This design was run with modified .lib files in place of the original ASAP7 PDK's. Gate delays, capacitances and power were changed (see the excerpt below), so these are not the results of the original ASAP7. The PDK's .lef, .gds and wire RC files are unchanged.

[src/rtl/approx_sweep_pkg.sv]
// Shared types and width helpers for the approximate-multiplier error sweep.
// The state enum and DRAIN_CYCLES are used by the FSM; the width functions size the interface and datapath.
package approx_sweep_pkg;

  typedef enum logic [1:0] {IDLE, SWEEP, DRAIN, DONE} state_t;

  localparam int DRAIN_CYCLES = 2;

  function automatic int prod_w(input int w);
    return 2 * w;
  endfunction

  function automatic int count_w(input int w);
    return 2 * w + 1;
  endfunction

  function automatic int sum_w(input int w);
    return 4 * w;
  endfunction

endpackage

[src/rtl/approx_err_sweep_if.sv]
// Control/result bundle of approx_err_sweep; trace signals exist only with APPROX_SWEEP_TRACE_EN.
// slave = engine side, master = consumer side.
interface approx_err_sweep_if
  import approx_sweep_pkg::*;
#(
  parameter int WIDTH = 4
);

  logic                        start_in;
  logic                        busy_out;
  logic                        done_out;
  logic [count_w(WIDTH)-1:0]   err_count_out;
  logic [sum_w(WIDTH)-1:0]     sum_err_out;
  logic [prod_w(WIDTH)-1:0]    max_err_out;
`ifdef APPROX_SWEEP_TRACE_EN
  logic                        trace_valid_out;
  logic                        trace_ready_in;
  logic [WIDTH-1:0]            trace_m_out;
  logic [WIDTH-1:0]            trace_n_out;
  logic [prod_w(WIDTH)-1:0]    trace_approx_out;
  logic [prod_w(WIDTH)-1:0]    trace_exact_out;

  modport slave (
    input  start_in, trace_ready_in,
    output busy_out, done_out, err_count_out, sum_err_out, max_err_out,
           trace_valid_out, trace_m_out, trace_n_out, trace_approx_out, trace_exact_out
  );
  modport master (
    output start_in, trace_ready_in,
    input  busy_out, done_out, err_count_out, sum_err_out, max_err_out,
           trace_valid_out, trace_m_out, trace_n_out, trace_approx_out, trace_exact_out
  );
`else
  modport slave (
    input  start_in,
    output busy_out, done_out, err_count_out, sum_err_out, max_err_out
  );
  modport master (
    output start_in,
    input  busy_out, done_out, err_count_out, sum_err_out, max_err_out
  );
`endif

endinterface

[src/rtl/approx_trunc_mult.sv]
// Combinational truncated multiplier: sums partial products m[i]*n[j]*2^(i+j) with i+j >= TRUNC.
// Zero latency, no flow control; TRUNC=0 gives the exact product.
module approx_trunc_mult #(
  parameter int WIDTH = 4,
  parameter int TRUNC = 2
) (
  input  logic [WIDTH-1:0]   m_in,
  input  logic [WIDTH-1:0]   n_in,
  output logic [2*WIDTH-1:0] product_out
);

  localparam logic [2*WIDTH-1:0] ONE = {{(2*WIDTH-1){1'b0}}, 1'b1};

  always_comb begin
    product_out = '0;
    for (int i = 0; i < WIDTH; i++) begin
      for (int j = 0; j < WIDTH; j++) begin
        if ((i + j) >= TRUNC && m_in[i] && n_in[j]) begin
          product_out = product_out + (ONE << (i + j));
        end
      end
    end
  end

endmodule

[src/rtl/approx_err_sweep.sv]
// Exhaustive error sweep of approx_trunc_mult: 2^(2W)+3 cycles start-to-done, 2-stage pipeline.
// With APPROX_SWEEP_TRACE_EN, trace backpressure freezes counter, pipeline and FSM together.
module approx_err_sweep
  import approx_sweep_pkg::*;
#(
  parameter int WIDTH = 4,
  parameter int TRUNC = 2
) (
  input  logic             clk_in,
  input  logic             rst_n_in,
  approx_err_sweep_if.slave bus
);

  localparam int PW = prod_w(WIDTH);
  localparam int CW = count_w(WIDTH);
  localparam int SW = sum_w(WIDTH);
  localparam logic [PW-1:0] CNT_MAX    = '1;
  localparam logic [PW-1:0] CNT_ONE    = {{(PW-1){1'b0}}, 1'b1};
  localparam logic [CW-1:0] ERR_ONE    = {{(CW-1){1'b0}}, 1'b1};
  localparam logic [1:0]    DRAIN_LAST = 2'(DRAIN_CYCLES - 1);

  state_t          state, state_nxt;
  logic            issue, clr, stall;
  logic [PW-1:0]   cnt;
  logic [1:0]      drain_cnt;
  logic            busy_q, done_q;
  logic [PW-1:0]   approx_c, exact_c;
  logic            s1_vld;
  logic [PW-1:0]   s1_approx, s1_exact, err;
  logic [CW-1:0]   err_count;
  logic [SW-1:0]   sum_err;
  logic [PW-1:0]   max_err;

  approx_trunc_mult #(.WIDTH(WIDTH), .TRUNC(TRUNC)) u_approx (
    .m_in(cnt[PW-1:WIDTH]), .n_in(cnt[WIDTH-1:0]), .product_out(approx_c)
  );
  approx_trunc_mult #(.WIDTH(WIDTH), .TRUNC(0)) u_exact (
    .m_in(cnt[PW-1:WIDTH]), .n_in(cnt[WIDTH-1:0]), .product_out(exact_c)
  );

  always_comb begin
    state_nxt = state;
    issue     = 1'b0;
    clr       = 1'b0;
    case (state)
      IDLE: if (bus.start_in) begin
        state_nxt = SWEEP;
        clr       = 1'b1;
      end
      SWEEP: if (!stall) begin
        issue = 1'b1;
        if (cnt == CNT_MAX) state_nxt = DRAIN;
      end
      DRAIN: if (!stall && drain_cnt == DRAIN_LAST) state_nxt = DONE;
      DONE:    state_nxt = IDLE;
      default: state_nxt = IDLE;
    endcase
  end

  always_ff @(posedge clk_in or negedge rst_n_in) begin
    if (!rst_n_in) begin
      state     <= IDLE;
      cnt       <= '0;
      drain_cnt <= '0;
      busy_q    <= 1'b0;
      done_q    <= 1'b0;
    end else begin
      state  <= state_nxt;
      busy_q <= (state_nxt == SWEEP) || (state_nxt == DRAIN);
      done_q <= (state == DONE);
      // counter parks on the last pair rather than wrapping
      if (clr) cnt <= '0;
      else if (issue && cnt != CNT_MAX) cnt <= cnt + CNT_ONE;
      if (state != DRAIN) drain_cnt <= '0;
      else if (!stall) drain_cnt <= drain_cnt + 2'd1;
    end
  end

  always_ff @(posedge clk_in or negedge rst_n_in) begin
    if (!rst_n_in) begin
      s1_vld    <= 1'b0;
      s1_approx <= '0;
      s1_exact  <= '0;
    end else if (!stall) begin
      s1_vld <= issue;
      if (issue) begin
        s1_approx <= approx_c;
        s1_exact  <= exact_c;
      end
    end
  end

  assign err = s1_exact - s1_approx;

  // S2 consumes the S1 pair only on the cycle it leaves S1, so a stall never double-counts
  always_ff @(posedge clk_in or negedge rst_n_in) begin
    if (!rst_n_in) begin
      err_count <= '0;
      sum_err   <= '0;
      max_err   <= '0;
    end else if (clr) begin
      err_count <= '0;
      sum_err   <= '0;
      max_err   <= '0;
    end else if (s1_vld && !stall && err != '0) begin
      err_count <= err_count + ERR_ONE;
      sum_err   <= sum_err + {{(SW-PW){1'b0}}, err};
      if (err > max_err) max_err <= err;
    end
  end

`ifdef APPROX_SWEEP_TRACE_EN
  logic [WIDTH-1:0] s1_m, s1_n;

  assign stall = s1_vld & ~bus.trace_ready_in;

  always_ff @(posedge clk_in or negedge rst_n_in) begin
    if (!rst_n_in) begin
      s1_m <= '0;
      s1_n <= '0;
    end else if (!stall && issue) begin
      s1_m <= cnt[PW-1:WIDTH];
      s1_n <= cnt[WIDTH-1:0];
    end
  end

  assign bus.trace_valid_out  = s1_vld;
  assign bus.trace_m_out      = s1_m;
  assign bus.trace_n_out      = s1_n;
  assign bus.trace_approx_out = s1_approx;
  assign bus.trace_exact_out  = s1_exact;
`else
  assign stall = 1'b0;
`endif

  assign bus.busy_out      = busy_q;
  assign bus.done_out      = done_q;
  assign bus.err_count_out = err_count;
  assign bus.sum_err_out   = sum_err;
  assign bus.max_err_out   = max_err;

endmodule
[src/flat_wrapper.sv]
// flat-port wrapper written by rule: the top's interface ports become plain ports
module approx_err_sweep_flat import approx_sweep_pkg::*;
#(
  parameter int WIDTH = 4,
  parameter int TRUNC = 2
)
  (clk_in, rst_n_in, bus_start_in, bus_busy_out, bus_done_out, bus_err_count_out, bus_sum_err_out, bus_max_err_out);
  approx_err_sweep_if #(.WIDTH(WIDTH)) bus_i ();
  input  logic clk_in;
  input  logic rst_n_in;
  input wire logic [$bits(bus_i.start_in)-1:0] bus_start_in;
  output wire logic [$bits(bus_i.busy_out)-1:0] bus_busy_out;
  output wire logic [$bits(bus_i.done_out)-1:0] bus_done_out;
  output wire logic [$bits(bus_i.err_count_out)-1:0] bus_err_count_out;
  output wire logic [$bits(bus_i.sum_err_out)-1:0] bus_sum_err_out;
  output wire logic [$bits(bus_i.max_err_out)-1:0] bus_max_err_out;
  assign bus_i.start_in = bus_start_in;
  assign bus_busy_out = bus_i.busy_out;
  assign bus_done_out = bus_i.done_out;
  assign bus_err_count_out = bus_i.err_count_out;
  assign bus_sum_err_out = bus_i.sum_err_out;
  assign bus_max_err_out = bus_i.max_err_out;
  approx_err_sweep #(.WIDTH(WIDTH), .TRUNC(TRUNC)) u_core (.clk_in(clk_in), .rst_n_in(rst_n_in), .bus(bus_i));
endmodule
[config.mk]
export PLATFORM = asap7
export DESIGN_NAME = approx_err_sweep_flat
export DESIGN_NICKNAME = d
export VERILOG_FILES = /design/src/rtl/approx_sweep_pkg.sv /design/src/rtl/approx_err_sweep_if.sv /design/src/rtl/approx_trunc_mult.sv /design/src/rtl/approx_err_sweep.sv /design/src/flat_wrapper.sv
export SDC_FILE = /design/constraint.sdc
export NUM_CORES = 1
export LEC_CHECK = 0
export ABC_AREA = 1
export BC_NLDM_LIB_FILES = /design/modified/asap7sc7p5t_AO_RVT_FF_nldm_211120.lib /design/modified/asap7sc7p5t_INVBUF_RVT_FF_nldm_220122.lib /design/modified/asap7sc7p5t_OA_RVT_FF_nldm_211120.lib /design/modified/asap7sc7p5t_SIMPLE_RVT_FF_nldm_211120.lib /design/modified/asap7sc7p5t_SEQ_RVT_FF_nldm_220123.lib
export BUFFER_PORTS_ARGS = -buffer_cell BUFx3_ASAP7_75t_R
export CELL_PAD_IN_SITES_DETAIL_PLACEMENT = 0
export CELL_PAD_IN_SITES_GLOBAL_PLACEMENT = 1
export CORE_MARGIN = 1
export CORE_UTILIZATION = 52
export CORNER = BC
export DETAILED_ROUTE_END_ITERATION = 10
export PLACE_DENSITY = 0.95
export SLEW_MARGIN = 20
export SYNTH_ARGS = -nofsm -noshare
export SYNTH_HDL_FRONTEND = slang
export SYNTH_SLANG_ARGS = --single-unit
[constraint.sdc]
# times in ps, capacitances in fF
create_clock -name clk_in -period 410 [get_ports clk_in]
set_input_delay 0 -clock clk_in [delete_from_list [all_inputs] [get_ports clk_in]]
set_output_delay 0 -clock clk_in [all_outputs]
set_load 0.5 [all_outputs]
[asap7_excerpts/config.mk]
# Excerpt of asap7/config.mk
# The design's config.mk overrides what is set with ?=.
export DONT_USE_CELLS          = *x1p*_ASAP7* *xp*_ASAP7*
export DONT_USE_CELLS          += SDF* ICG*
export IO_PLACER_H             ?= M4
export IO_PLACER_V             ?= M5
export PLACE_DENSITY ?= 0.60
export MIN_ROUTING_LAYER       ?= M2
export MIN_CLK_ROUTING_LAYER   ?= M4
export MAX_ROUTING_LAYER       ?= M7
[asap7_excerpts/tech.lef]
# Excerpt of asap7/lef/asap7_tech_1x_201209.lef
LAYER M1
  TYPE ROUTING ;
  DIRECTION VERTICAL ;
  PITCH 0.036 ;
  WIDTH 0.018 ;
END M1
LAYER M2
  TYPE ROUTING ;
  DIRECTION HORIZONTAL ;
  WIDTH 0.018 ;
  PITCH 0.045 0.036 ;
END M2
LAYER M3
  TYPE ROUTING ;
  DIRECTION VERTICAL ;
  PITCH 0.036 ;
  WIDTH 0.018 ;
END M3
LAYER M4
  TYPE ROUTING ;
  DIRECTION HORIZONTAL ;
  PITCH 0.048 ;
  WIDTH 0.024 ;
END M4
LAYER M5
  TYPE ROUTING ;
  DIRECTION VERTICAL ;
  PITCH 0.048 ;
  WIDTH 0.024 ;
END M5
LAYER M6
  TYPE ROUTING ;
  DIRECTION HORIZONTAL ;
  PITCH 0.064 ;
  WIDTH 0.032 ;
END M6
LAYER M7
  TYPE ROUTING ;
  DIRECTION VERTICAL ;
  PITCH 0.064 ;
  WIDTH 0.032 ;
  TYPE ROUTING ;
  DIRECTION VERTICAL ;
END M7
# Excerpt of asap7/lef/asap7sc7p5t_28_R_1x_220121a.lef
SITE asap7sc7p5t
  CLASS CORE ;
  SIZE 0.054 BY 0.270 ;
END asap7sc7p5t
[asap7_excerpts/setRC.tcl]
# Excerpt of asap7/setRC.tcl
# Resistance in kohm and capacitance in fF, per um of wire. Final timing uses extracted values instead.
set_layer_rc -layer M2 -resistance 4.62311E-02 -capacitance 1.84542E-01
set_layer_rc -layer M3 -resistance 3.63251E-02 -capacitance 1.53955E-01
set_layer_rc -layer M4 -resistance 2.03083E-02 -capacitance 1.89434E-01
set_layer_rc -layer M5 -resistance 1.93005E-02 -capacitance 1.71593E-01
set_layer_rc -layer M6 -resistance 1.18619E-02 -capacitance 1.76146E-01
set_layer_rc -layer M7 -resistance 1.25311E-02 -capacitance 1.47030E-01
set_wire_rc -signal -resistance 3.23151E-02 -capacitance 1.73323E-01
set_wire_rc -clock -resistance 5.13971E-02 -capacitance 1.44549E-01
[asap7_excerpts/modified/cells.lib]
/* modified .lib: these are not the original PDK's values */
/* An excerpt, not the whole library; the values are the modified ones that the flow read. Cells:
   for some kinds of gate, the type with the most total area after synthesis. Some cells of the
   worst setup path after layout are included. Some of that path's arcs have their delay table, with
   only the index points near the path's slews and loads. Where several tables fit an arc's edges,
   the slowest sets its delay; tables that set no delay on this path are left out. The other tables
   are samples, cut to their first index points. Units and nominal conditions, the same in each
   file, are given once. Everything else is left out. */
/* /design/modified/asap7sc7p5t_AO_RVT_FF_nldm_211120.lib (modified) */
library (asap7sc7p5t_AO_RVT_FF_nldm_211120) {
  delay_model : table_lookup;
  capacitive_load_unit (1,ff);
  leakage_power_unit : "1pW";
  time_unit : "1ps";
  voltage_unit : "1V";
  nom_voltage : 0.77;
  lu_table_template (delay_template_7x7_x1) {
    variable_1 : input_net_transition;
    variable_2 : total_output_net_capacitance;
  }
  cell (AO21x1_ASAP7_75t_R) {
    area : 0.08748;
    leakage_power () {
      value : 45.9285;
    }
    pin (Y) {
      direction : output;
      function : "(A1 * A2) + (B)";
      timing () {
        related_pin : "B";
        timing_sense : positive_unate;
        timing_type : combinational;
        when : "(!A1 * A2)";
        cell_rise (delay_template_7x7_x1) {
          index_1 ("5, 10");
          index_2 ("0.72, 1.44, 2.88");
          values ( \
            "7.55039, 9.10872, 11.9688", \
            "8.63721, 10.175, 13.0441" \
          );
        }
      }
    }
    pin (A1) {
      direction : input;
      capacitance : 0.874211;
    }
    pin (A2) {
      direction : input;
      capacitance : 0.894184;
    }
    pin (B) {
      direction : input;
      capacitance : 0.894593;
    }
  }
}
/* /design/modified/asap7sc7p5t_INVBUF_RVT_FF_nldm_220122.lib (modified) */
library (asap7sc7p5t_INVBUF_RVT_FF_nldm_211120) {
  lu_table_template (delay_template_7x7_x1) {
    variable_1 : input_net_transition;
    variable_2 : total_output_net_capacitance;
  }
  power_lut_template (power_template_7x7_x1) {
    variable_1 : input_transition_time;
    variable_2 : total_output_net_capacitance;
  }
  cell (BUFx2_ASAP7_75t_R) {
    area : 0.0729;
    leakage_power () {
      value : 59.1454;
    }
    pin (Y) {
      direction : output;
      function : "A";
      timing () {
        related_pin : "A";
        timing_sense : positive_unate;
        timing_type : combinational;
        cell_rise (delay_template_7x7_x1) {
          index_1 ("5, 10, 20");
          index_2 ("1.44, 2.88, 5.76");
          values ( \
            "13.218, 15.6002, 19.8243", \
            "14.8063, 17.1824, 21.4091", \
            "17.6209, 19.9822, 24.1982" \
          );
        }
      }
    }
    pin (A) {
      direction : input;
      capacitance : 0.715532;
    }
  }
  cell (INVx1_ASAP7_75t_R) {
    area : 0.04374;
    leakage_power () {
      value : 19.8959;
    }
    pin (Y) {
      direction : output;
      function : "!A";
      internal_power () {
        related_pin : "A";
        rise_power (power_template_7x7_x1) {
          index_1 ("5, 10, 20");
          index_2 ("0.72, 1.44");
          values ( \
            "0.113963, 0.117372", \
            "0.109727, 0.111778", \
            "0.111207, 0.112008" \
          );
        }
      }
    }
    pin (A) {
      direction : input;
      capacitance : 0.663205;
    }
  }
  cell (INVx2_ASAP7_75t_R) {
    area : 0.05832;
    pin (Y) {
      direction : output;
      function : "!A";
      timing () {
        related_pin : "A";
        timing_sense : negative_unate;
        timing_type : combinational;
        cell_rise (delay_template_7x7_x1) {
          index_1 ("5, 10");
          index_2 ("1.44, 2.88, 5.76");
          values ( \
            "3.57055, 4.98964, 7.81363", \
            "4.58254, 6.22637, 9.00119" \
          );
        }
      }
    }
    pin (A) {
      direction : input;
      capacitance : 1.28084;
    }
  }
}
/* /design/modified/asap7sc7p5t_OA_RVT_FF_nldm_211120.lib (modified) */
library (asap7sc7p5t_OA_RVT_FF_nldm_211120) {
  lu_table_template (delay_template_7x7_x1) {
    variable_1 : input_net_transition;
    variable_2 : total_output_net_capacitance;
  }
  cell (OAI21x1_ASAP7_75t_R) {
    area : 0.11664;
    leakage_power () {
      value : 47.6188;
    }
    pin (Y) {
      direction : output;
      function : "(!A1 * !A2) + (!B)";
      timing () {
        related_pin : "A1";
        timing_sense : negative_unate;
        timing_type : combinational;
        cell_rise (delay_template_7x7_x1) {
          index_1 ("5, 10, 20");
          index_2 ("0.72, 1.44, 2.88");
          values ( \
            "7.39538, 9.25384, 12.8496", \
            "8.85563, 10.6849, 14.2917", \
            "11.2926, 13.5553, 17.4188" \
          );
        }
      }
    }
    pin (A1) {
      direction : input;
      capacitance : 1.5738;
    }
    pin (A2) {
      direction : input;
      capacitance : 1.37023;
    }
    pin (B) {
      direction : input;
      capacitance : 1.75119;
    }
  }
}
/* /design/modified/asap7sc7p5t_SIMPLE_RVT_FF_nldm_211120.lib (modified) */
library (asap7sc7p5t_SIMPLE_RVT_FF_nldm_250407) {
  lu_table_template (delay_template_7x7) {
    variable_1 : input_net_transition;
    variable_2 : total_output_net_capacitance;
  }
  power_lut_template (power_template_7x7) {
    variable_1 : input_transition_time;
    variable_2 : total_output_net_capacitance;
  }
  cell (AND3x1_ASAP7_75t_R) {
    area : 0.08748;
    cell_leakage_power : 36.1101;
    leakage_power () {
      value : 36.1101;
    }
    pin (Y) {
      direction : output;
      function : "(A * B * C)";
      timing () {
        related_pin : "A";
        timing_sense : positive_unate;
        timing_type : combinational;
        cell_rise (delay_template_7x7) {
          index_1 ("5, 10");
          index_2 ("0.72, 1.44, 2.88");
          values ( \
            "12.8275, 14.9123, 18.4722", \
            "13.8502, 15.9234, 19.4778" \
          );
        }
      }
    }
    pin (A) {
      direction : input;
      capacitance : 0.888518;
    }
    pin (B) {
      direction : input;
      capacitance : 0.832928;
    }
    pin (C) {
      direction : input;
      capacitance : 0.877767;
    }
  }
  cell (FAx1_ASAP7_75t_R) {
    area : 0.20412;
    cell_leakage_power : 126.524;
    leakage_power () {
      value : 126.524;
    }
    pin (CON) {
      direction : output;
      function : "(!A * !B) + (!A * !CI) + (!B * !CI)";
      timing () {
        related_pin : "CI";
        timing_sense : negative_unate;
        timing_type : combinational;
        when : "(A * !B)";
        cell_fall (delay_template_7x7) {
          index_1 ("10, 20");
          index_2 ("2.88, 5.76, 11.52, 23.04");
          values ( \
            "20.6208, 31.9308, 54.4136, 99.3024", \
            "23.5197, 34.8676, 57.3915, 102.291" \
          );
        }
      }
    }
    pin (SN) {
      direction : output;
      function : "(A * B * !CI) + (A * !B * CI) + (!A * B * CI) + (!A * !B * !CI)";
    }
    pin (A) {
      direction : input;
      capacitance : 2.32934;
    }
    pin (B) {
      direction : input;
      capacitance : 2.55586;
    }
    pin (CI) {
      direction : input;
      capacitance : 1.88247;
    }
  }
  cell (NAND2x1_ASAP7_75t_R) {
    area : 0.08748;
    cell_leakage_power : 46.0044;
    leakage_power () {
      value : 46.0044;
    }
    pin (Y) {
      direction : output;
      function : "(!A) + (!B)";
      internal_power () {
        related_pin : "B";
        rise_power (power_template_7x7) {
          index_1 ("5, 10");
          index_2 ("0.72, 1.44, 2.88");
          values ( \
            "0.165755, 0.181224, 0.195377", \
            "0.151178, 0.164599, 0.180209" \
          );
        }
      }
    }
    pin (A) {
      direction : input;
      capacitance : 1.24083;
    }
    pin (B) {
      direction : input;
      capacitance : 1.24263;
    }
  }
  cell (NAND2x2_ASAP7_75t_R) {
    area : 0.1458;
    pin (Y) {
      direction : output;
      function : "(!A) + (!B)";
      timing () {
        related_pin : "B";
        timing_sense : negative_unate;
        timing_type : combinational;
        cell_rise (delay_template_7x7) {
          index_1 ("5, 10");
          index_2 ("5.76, 11.52, 23.04, 46.08");
          values ( \
            "7.2112, 11.6973, 20.5655, 38.2331", \
            "8.14987, 12.6659, 21.5656, 39.2503" \
          );
        }
        cell_fall (delay_template_7x7) {
          index_1 ("10, 20, 40, 80");
          index_2 ("23.04, 46.08");
          values ( \
            "16.7093, 30.2402", \
            "18.5042, 32.0382", \
            "22.0874, 35.6492", \
            "28.2443, 42.8543" \
          );
        }
      }
    }
    pin (A) {
      direction : input;
      capacitance : 2.41395;
    }
    pin (B) {
      direction : input;
      capacitance : 2.55502;
    }
  }
  cell (NOR2x1_ASAP7_75t_R) {
    area : 0.08748;
    cell_leakage_power : 24.3126;
    leakage_power () {
      value : 24.3126;
    }
    pin (Y) {
      direction : output;
      function : "(!A * !B)";
      timing () {
        related_pin : "A";
        timing_sense : negative_unate;
        timing_type : combinational;
        cell_rise (delay_template_7x7) {
          index_1 ("5, 10");
          index_2 ("0.72, 1.44, 2.88");
          values ( \
            "6.93307, 8.86336, 12.6387", \
            "8.1784, 10.1703, 13.9646" \
          );
        }
      }
    }
    pin (A) {
      direction : input;
      capacitance : 1.26375;
    }
    pin (B) {
      direction : input;
      capacitance : 1.28086;
    }
  }
  cell (OR2x2_ASAP7_75t_R) {
    area : 0.08748;
    cell_leakage_power : 58.7395;
    leakage_power () {
      value : 58.7395;
    }
    pin (Y) {
      direction : output;
      function : "(A) + (B)";
      timing () {
        related_pin : "A";
        timing_sense : positive_unate;
        timing_type : combinational;
        cell_fall (delay_template_7x7) {
          index_1 ("5, 10, 20, 40");
          index_2 ("1.44, 2.88, 5.76, 11.52");
          values ( \
            "9.97212, 11.4464, 13.9036, 18.2332", \
            "10.6837, 12.1567, 14.6172, 18.9504", \
            "12.0246, 13.4983, 15.956, 20.2971", \
            "14.0885, 15.6113, 18.1361, 22.5238" \
          );
        }
      }
    }
    pin (A) {
      direction : input;
      capacitance : 0.815249;
    }
    pin (B) {
      direction : input;
      capacitance : 0.8123;
    }
  }
  cell (TIEHIx1_ASAP7_75t_R) {
    area : 0.04374;
    cell_leakage_power : 0.726471;
    leakage_power () {
      value : 0.726471;
    }
    pin (H) {
      direction : output;
      function : "1";
    }
  }
  cell (XOR2x2_ASAP7_75t_R) {
    area : 0.16038;
    cell_leakage_power : 123.022;
    leakage_power () {
      value : 123.022;
    }
    pin (Y) {
      direction : output;
      function : "(A * !B) + (!A * B)";
      timing () {
        related_pin : "A";
        timing_sense : non_unate;
        timing_type : combinational;
        cell_rise (delay_template_7x7) {
          index_1 ("5, 10, 20");
          index_2 ("1.44, 2.88, 5.76");
          values ( \
            "14.3172, 15.9196, 18.6473", \
            "15.2267, 16.8316, 19.5587", \
            "16.8084, 18.4146, 21.1435" \
          );
        }
      }
    }
    pin (A) {
      direction : input;
      capacitance : 1.28462;
    }
    pin (B) {
      direction : input;
      capacitance : 1.39544;
    }
  }
}
/* /design/modified/asap7sc7p5t_SEQ_RVT_FF_nldm_220123.lib (modified) */
library (asap7sc7p5t_SEQ_RVT_FF_nldm_220123) {
  lu_table_template (delay_template_7x7) {
    variable_1 : input_net_transition;
    variable_2 : total_output_net_capacitance;
  }
  power_lut_template (passive_power_template_7x1) {
    variable_1 : input_transition_time;
  }
  cell (DFFASRHQNx1_ASAP7_75t_R) {
    area : 0.37908;
    leakage_power () {
      value : 87.7087;
    }
    pin (QN) {
      direction : output;
      function : "IQN";
      timing () {
        related_pin : "CLK";
        timing_sense : non_unate;
        timing_type : rising_edge;
        cell_fall (delay_template_7x7) {
          index_1 ("10, 20, 40");
          index_2 ("2.88, 5.76, 11.52");
          values ( \
            "30.9085, 37.0719, 47.0145", \
            "32.7034, 38.8672, 48.808", \
            "35.3515, 41.5203, 51.4671" \
          );
        }
      }
    }
    pin (CLK) {
      direction : input;
      capacitance : 0.493089;
      internal_power () {
        when : "(!D * !RESETN * !SETN * !QN)";
        rise_power (passive_power_template_7x1) {
          index_1 ("5, 10, 20");
          values ( \
            "0.351225, 0.346143, 0.341221" \
          );
        }
      }
    }
    pin (D) {
      direction : input;
      capacitance : 0.61096;
    }
    pin (RESETN) {
      direction : input;
      capacitance : 0.786851;
    }
    pin (SETN) {
      direction : input;
      capacitance : 1.14117;
    }
    ff (IQN,IQNN) {
      clear : "!SETN";
      clocked_on : "CLK";
      next_state : "!D";
      preset : "!RESETN";
    }
  }
}
Results with the modified .lib:
Cells and area after synthesis, for the excerpt's cell types
{"cell_type": "DFFASRHQNx1", "count": 58, "area_um2": 21.987}
{"cell_type": "NAND2x1", "count": 114, "area_um2": 9.973}
{"cell_type": "INVx1", "count": 105, "area_um2": 4.593}
{"cell_type": "XOR2x2", "count": 18, "area_um2": 2.887}
{"cell_type": "NAND2x2", "count": 17, "area_um2": 2.479}
{"cell_type": "FAx1", "count": 10, "area_um2": 2.041}
{"cell_type": "AO21x1", "count": 22, "area_um2": 1.925}
{"cell_type": "NOR2x1", "count": 19, "area_um2": 1.662}
{"cell_type": "AND3x1", "count": 14, "area_um2": 1.225}
{"cell_type": "OR2x2", "count": 11, "area_um2": 0.962}
{"cell_type": "INVx2", "count": 13, "area_um2": 0.758}
{"cell_type": "OAI21x1", "count": 6, "area_um2": 0.700}
{"cell_type": "BUFx2", "count": 7, "area_um2": 0.510}
{"cell_type": "TIEHIx1", "count": 1, "area_um2": 0.044}
{"cell_type": "other types (24)", "count": 96, "area_um2": 13.457}
{"cell_type": "all cells", "count": 511, "area_um2": 65.202}

Cell delays on the worst setup path of the routed design
Loads are pin plus wire capacitance. Wire resistance can move a delay away from a plain table lookup.
{"block": "layout_path_start", "kind": "register to register", "launch_clock_arrival_ps": 47.6}
{"cell_type": "DFFASRHQNx1", "arc": "CLK to QN", "edge_in_out": "rise to fall", "wire_delay_in_ps": 0.0, "in_slew_ps": 14.4, "output_load_fF": 6.02, "arc_delay_ps": 38.2, "t_out_ps": 85.8}
{"cell_type": "OR2x2", "arc": "A to Y", "edge_in_out": "fall to fall", "wire_delay_in_ps": 0.3, "in_slew_ps": 27.5, "output_load_fF": 1.38, "arc_delay_ps": 12.7, "t_out_ps": 98.7}
{"cell_type": "INVx2", "arc": "A to Y", "edge_in_out": "fall to rise", "wire_delay_in_ps": 0.1, "in_slew_ps": 4.9, "output_load_fF": 1.71, "arc_delay_ps": 3.8, "t_out_ps": 102.6}
{"cell_type": "AO21x1", "arc": "B to Y", "edge_in_out": "rise to rise", "wire_delay_in_ps": 0.1, "in_slew_ps": 4.9, "output_load_fF": 0.84, "arc_delay_ps": 7.8, "t_out_ps": 110.5}
{"cell_type": "MAJx2", "arc": "A to Y", "edge_in_out": "rise to rise", "wire_delay_in_ps": 0.1, "in_slew_ps": 6.1, "output_load_fF": 2.89, "arc_delay_ps": 18.8, "t_out_ps": 129.4}
{"cell_type": "FAx1", "arc": "CI to CON", "edge_in_out": "rise to fall", "wire_delay_in_ps": 0.1, "in_slew_ps": 13.1, "output_load_fF": 10.02, "arc_delay_ps": 49.2, "t_out_ps": 178.7}
{"cell_type": "FAx1", "arc": "CON to SN", "edge_in_out": "fall to rise", "wire_delay_in_ps": 0.0, "in_slew_ps": 99.3, "output_load_fF": 0.80, "arc_delay_ps": 23.3, "t_out_ps": 202.0}
{"cell_type": "INVx1", "arc": "A to Y", "edge_in_out": "rise to fall", "wire_delay_in_ps": 0.1, "in_slew_ps": 31.7, "output_load_fF": 8.52, "arc_delay_ps": 22.4, "t_out_ps": 224.4}
{"cell_type": "OR4x1", "arc": "C to Y", "edge_in_out": "fall to fall", "wire_delay_in_ps": 0.7, "in_slew_ps": 35.7, "output_load_fF": 0.99, "arc_delay_ps": 18.6, "t_out_ps": 243.8}
{"cell_type": "OR5x1", "arc": "E to Y", "edge_in_out": "fall to fall", "wire_delay_in_ps": 0.1, "in_slew_ps": 7.5, "output_load_fF": 1.15, "arc_delay_ps": 20.2, "t_out_ps": 264.1}
{"cell_type": "OR2x2", "arc": "A to Y", "edge_in_out": "fall to fall", "wire_delay_in_ps": 0.2, "in_slew_ps": 8.3, "output_load_fF": 2.94, "arc_delay_ps": 11.8, "t_out_ps": 276.0}
{"cell_type": "NAND2x2", "arc": "B to Y", "edge_in_out": "fall to rise", "wire_delay_in_ps": 0.4, "in_slew_ps": 7.4, "output_load_fF": 15.96, "arc_delay_ps": 14.6, "t_out_ps": 291.0}
{"cell_type": "NAND2x2", "arc": "B to Y", "edge_in_out": "rise to fall", "wire_delay_in_ps": 2.2, "in_slew_ps": 33.2, "output_load_fF": 26.08, "arc_delay_ps": 21.9, "t_out_ps": 315.0}
{"cell_type": "NAND3x1", "arc": "B to Y", "edge_in_out": "fall to rise", "wire_delay_in_ps": 2.0, "in_slew_ps": 41.3, "output_load_fF": 3.33, "arc_delay_ps": 16.3, "t_out_ps": 333.2}
{"cell_type": "INVx1", "arc": "A to Y", "edge_in_out": "rise to fall", "wire_delay_in_ps": 0.2, "in_slew_ps": 18.9, "output_load_fF": 4.30, "arc_delay_ps": 12.6, "t_out_ps": 346.0}
{"cell_type": "NAND2x1", "arc": "B to Y", "edge_in_out": "fall to rise", "wire_delay_in_ps": 0.3, "in_slew_ps": 18.7, "output_load_fF": 3.06, "arc_delay_ps": 10.0, "t_out_ps": 356.2}
{"cell_type": "NAND3x1", "arc": "A to Y", "edge_in_out": "rise to fall", "wire_delay_in_ps": 0.2, "in_slew_ps": 13.9, "output_load_fF": 0.80, "arc_delay_ps": 4.2, "t_out_ps": 360.5}
{"cell_type": "INVx1", "arc": "A to Y", "edge_in_out": "fall to rise", "wire_delay_in_ps": 0.1, "in_slew_ps": 11.2, "output_load_fF": 0.66, "arc_delay_ps": 4.9, "t_out_ps": 365.5}
{"block": "layout_capture", "arrival_time_ps": 365.5, "required_time_ps": 448.5, "path_slack_ps": 83.0}

Results with the modified .lib:
==> results.sh <==
export IMPL_rsz0062_at_grt="false"
export IMPL_crit_path_start_kind="register"
export IMPL_ioPinCount=38
export IMPL_die_area_um2=174
export IMPL_yosysSeqAreaShare_pct=33.7
export IMPL_grt_pass1_wl_um=1830
export IMPL_diodes=0
export IMPL_area_delta_synth_final_pct=14.0
export IMPL_synth_simple_gate_area_share_pct=38.2
export IMPL_crit_arrival_ps=366
export IMPL_syn_area_um2=65.2
export IMPL_synthCells=511
export IMPL_synth_top_cell_area_share_pct=33.7
export IMPL_path_clk_slew_ps=15
export IMPL_fmax_mhz=3060
export IMPL_cts_buffers=9
export IMPL_synth_xor_area_share_pct=5.19
export IMPL_ys_flop_type="DFFASRHQNx1"
export IMPL_vias=4246
export IMPL_tns_ps=0
export IMPL_nets=625
export IMPL_maxCapViolCount=0
export IMPL_syn_area_per_cell_um2=0.128
export IMPL_ctsResizeCount=0
export IMPL_drt_initial_drc_count=87
export IMPL_critical_path_class="reg2reg"
export IMPL_clock_latency_ps=48
export IMPL_grt_max_degree=51
export IMPL_grt_use_total_pct=7.95
export IMPL_synth_comb_area_leader="simple AND/OR/NAND/NOR gates"
export IMPL_finalCriticalPeriod_ps=327
export IMPL_synth_seq_cells=58
export IMPL_place_gp_congestion=0.524
export IMPL_report_final_slew_viol_count=0
export IMPL_setup_violations=0
export IMPL_yosys_area_top_type="DFFASRHQNx1"
export IMPL_drive_gt1_share_pct=23.5
export IMPL_cts_root_buf="BUFx4"
export IMPL_drt_total_wl_um=1080
export IMPL_rows=41
export IMPL_tightest_slew_ps=138
export IMPL_die_y_um=13.2
export IMPL_required_ps=449
export IMPL_die_w_um=13.2
export IMPL_maxSlewHeadroom_pct=57.0
export IMPL_yosysWarningCount=1
export IMPL_first_pass_iters=2
export IMPL_postCtsHoldBufs=3
export IMPL_grt_overflow=0
export IMPL_timing_final_crit_share_pct=79.8
export IMPL_post_cts_setup_buffer_count=0
export IMPL_finalHoldViolCount=0
export IMPL_status="finished, final reports clean"
export IMPL_clock_skew_ps=2.82
export IMPL_clockBufferDepth=2
export IMPL_antenna_left=0
export IMPL_clock_sinks=58
export IMPL_synth_adder_area_share_pct=4.14
export IMPL_ys_async_sr_fraction_pct=100
export IMPL_grt_pass1_vias=4103
export IMPL_portBuffers=37
export IMPL_routedWlPerCell_um=1.55
export IMPL_core_um2=123
export IMPL_crit_fanout=16
export IMPL_cts_tree="built"
export IMPL_initial_utilization_pct=52.9
export IMPL_place_hpwl_um=854
export IMPL_worstHoldPathType="in2async"
export IMPL_synth_area_top_cells="DFFASRHQNx1, NAND2x1, NAND3x1"
export IMPL_crit_path_end_kind="register"
export IMPL_rrSetupSlack_ps=83
export IMPL_detail_route_vias_per_cell=6.08
export IMPL_htree_levels=3
export IMPL_synth_compound_area_share_pct=8.97
export IMPL_synthDistinctLibCells=38
export IMPL_drc=0
synth_stat cells, types with 2 or more instances:
library cell / count
NAND2x1: 114
INVx1: 105
DFFASRHQNx1: 58
NAND3x1: 41
AO21x1: 22
NOR2x1: 19
XOR2x2: 18
NAND2x2: 17
AND3x1: 14
INVx2: 13
OR2x2: 11
AOI21x1: 10
FAx1: 10
BUFx2: 7
OA21x2: 6
OAI21x1: 6
MAJx2: 5
AND2x2: 4
AND2x4: 3
AO22x1: 3
OA211x2: 3
OR4x1: 3
AO21x2: 2
OR3x1: 2
XNOR2x2: 2
flip-flops by register name, summed over array words and instances, names as in the netlist:
register,flops
u_core.bus.max_err_out,8
u_core.s1_exact,6
u_core.bus.busy_out,1
u_core.s1_approx,4
u_core.bus.sum_err_out,16
u_core.drain_cnt,2
u_core.state,2
u_core.bus.done_out,1
u_core.bus.err_count_out,9
u_core.s1_vld,1
u_core.cnt,8
path summary, 6_finish.rpt:
kind / startpoint / to / depth (start not counted)
worst max-delay path: u_core.s1_exact[3] / u_core.bus.sum_err_out[10] / 16
worst min-delay path: rst_n_in / u_core.bus.sum_err_out[7] / 3
worst max register to register: u_core.s1_exact[3] / u_core.bus.sum_err_out[10] / 16
worst min register to register: u_core.bus.sum_err_out[3] / u_core.bus.sum_err_out[3] / 1
max in group asynchronous: rst_n_in / u_core.bus.max_err_out[7] / 4
min in group clk_in: bus_start_in / u_core.bus.sum_err_out[15] / 5
kinds of logic (layout without fill, tap and decap cells):
kind of cell,Yosys count,after routing
buffers and inverters,128,176
adders and majority gates,15,15
other,1,58
AOI/OAI and AO/OA,55,55
DFF,58,58
and+or+nand+nor,233,233
xor gates and xnor gates,21,21
critical path, stage by stage (launching register included):
cell and delay, ps:
DFFASRHQNx1 38, OR2x2 13, INVx2 4, AO21x1 8, MAJx2 19, FAx1 72
INVx1 22, OR4x1 19, OR5x1 20, OR2x2 12, NAND2x2 15, NAND2x2 22
NAND3x1 16, INVx1 13, NAND2x1 10, NAND3x1 4, INVx1 5
routing by layer:
metal | part of all wire, % | wire length (um) | GRT usage (%)
M7 | 0 | 0 | 0
M6 | 0 | 0 | 0
M5 | 1.7 | 18 | 1.76
M4 | 7.3 | 79 | 2.37
M3 | 53 | 575 | 17.1
M2 | 38 | 405 | 17.4
layout make-up:
type / count / area [um2]
multi-input combinational: 324 / 36.8
fill: 692 / 48.8
clock inverter: 1 / 0.0437
tap: 82 / 2.39
inverter: 119 / 5.42
clock buffer: 14 / 1.50
timing repair buffer: 42 / 3.63
sequential: 58 / 22.0
tie: 58 / 2.54
through the flow:
| step | hold WS (ps) | utilization [%] | worst slack (ps) | instance area [um2] | instances |
|---|---|---|---|---|---|
| floorplan | -10.8 | - | 127 | 67.7 | 568 |
| global placement | 26.0 | 58.9 | 94.1 | 72.6 | 680 |
| detailed placement | 26.5 | 58.9 | 88.0 | 72.6 | 680 |
| CTS | 3.24 | 60.4 | 83.9 | 74.3 | 698 |
| global route | 7.71 | 60.4 | 72.3 | 74.3 | 698 |
| finish | 1.92 | 60.4 | 83.0 | 74.3 | 698 |
cell usage in the layout (no fill, tap or decap), types with 3 or more instances in the layout:
cell type    count
MAJx2            5
AO22x1           3
XOR2x2          18
OA211x2          3
NAND3x1         41
OR2x2           11
FAx1            10
TIEHIx1         58
AND2x4           3
AO21x1          22
BUFx2            3
BUFx4            9
NOR2x1          19
NAND2x1        114
BUFx3           39
AND2x2           4
AND3x1          14
NAND2x2         17
OA21x2           6
OAI21x1          6
INVx2           13
BUFx4f           3
DFFASRHQNx1     58
INVx1          106
AOI21x1         10
OR4x1            3
Power is not shown: default switching activity piles up to over one toggle a cycle in this logic, so the estimate is an artifact.
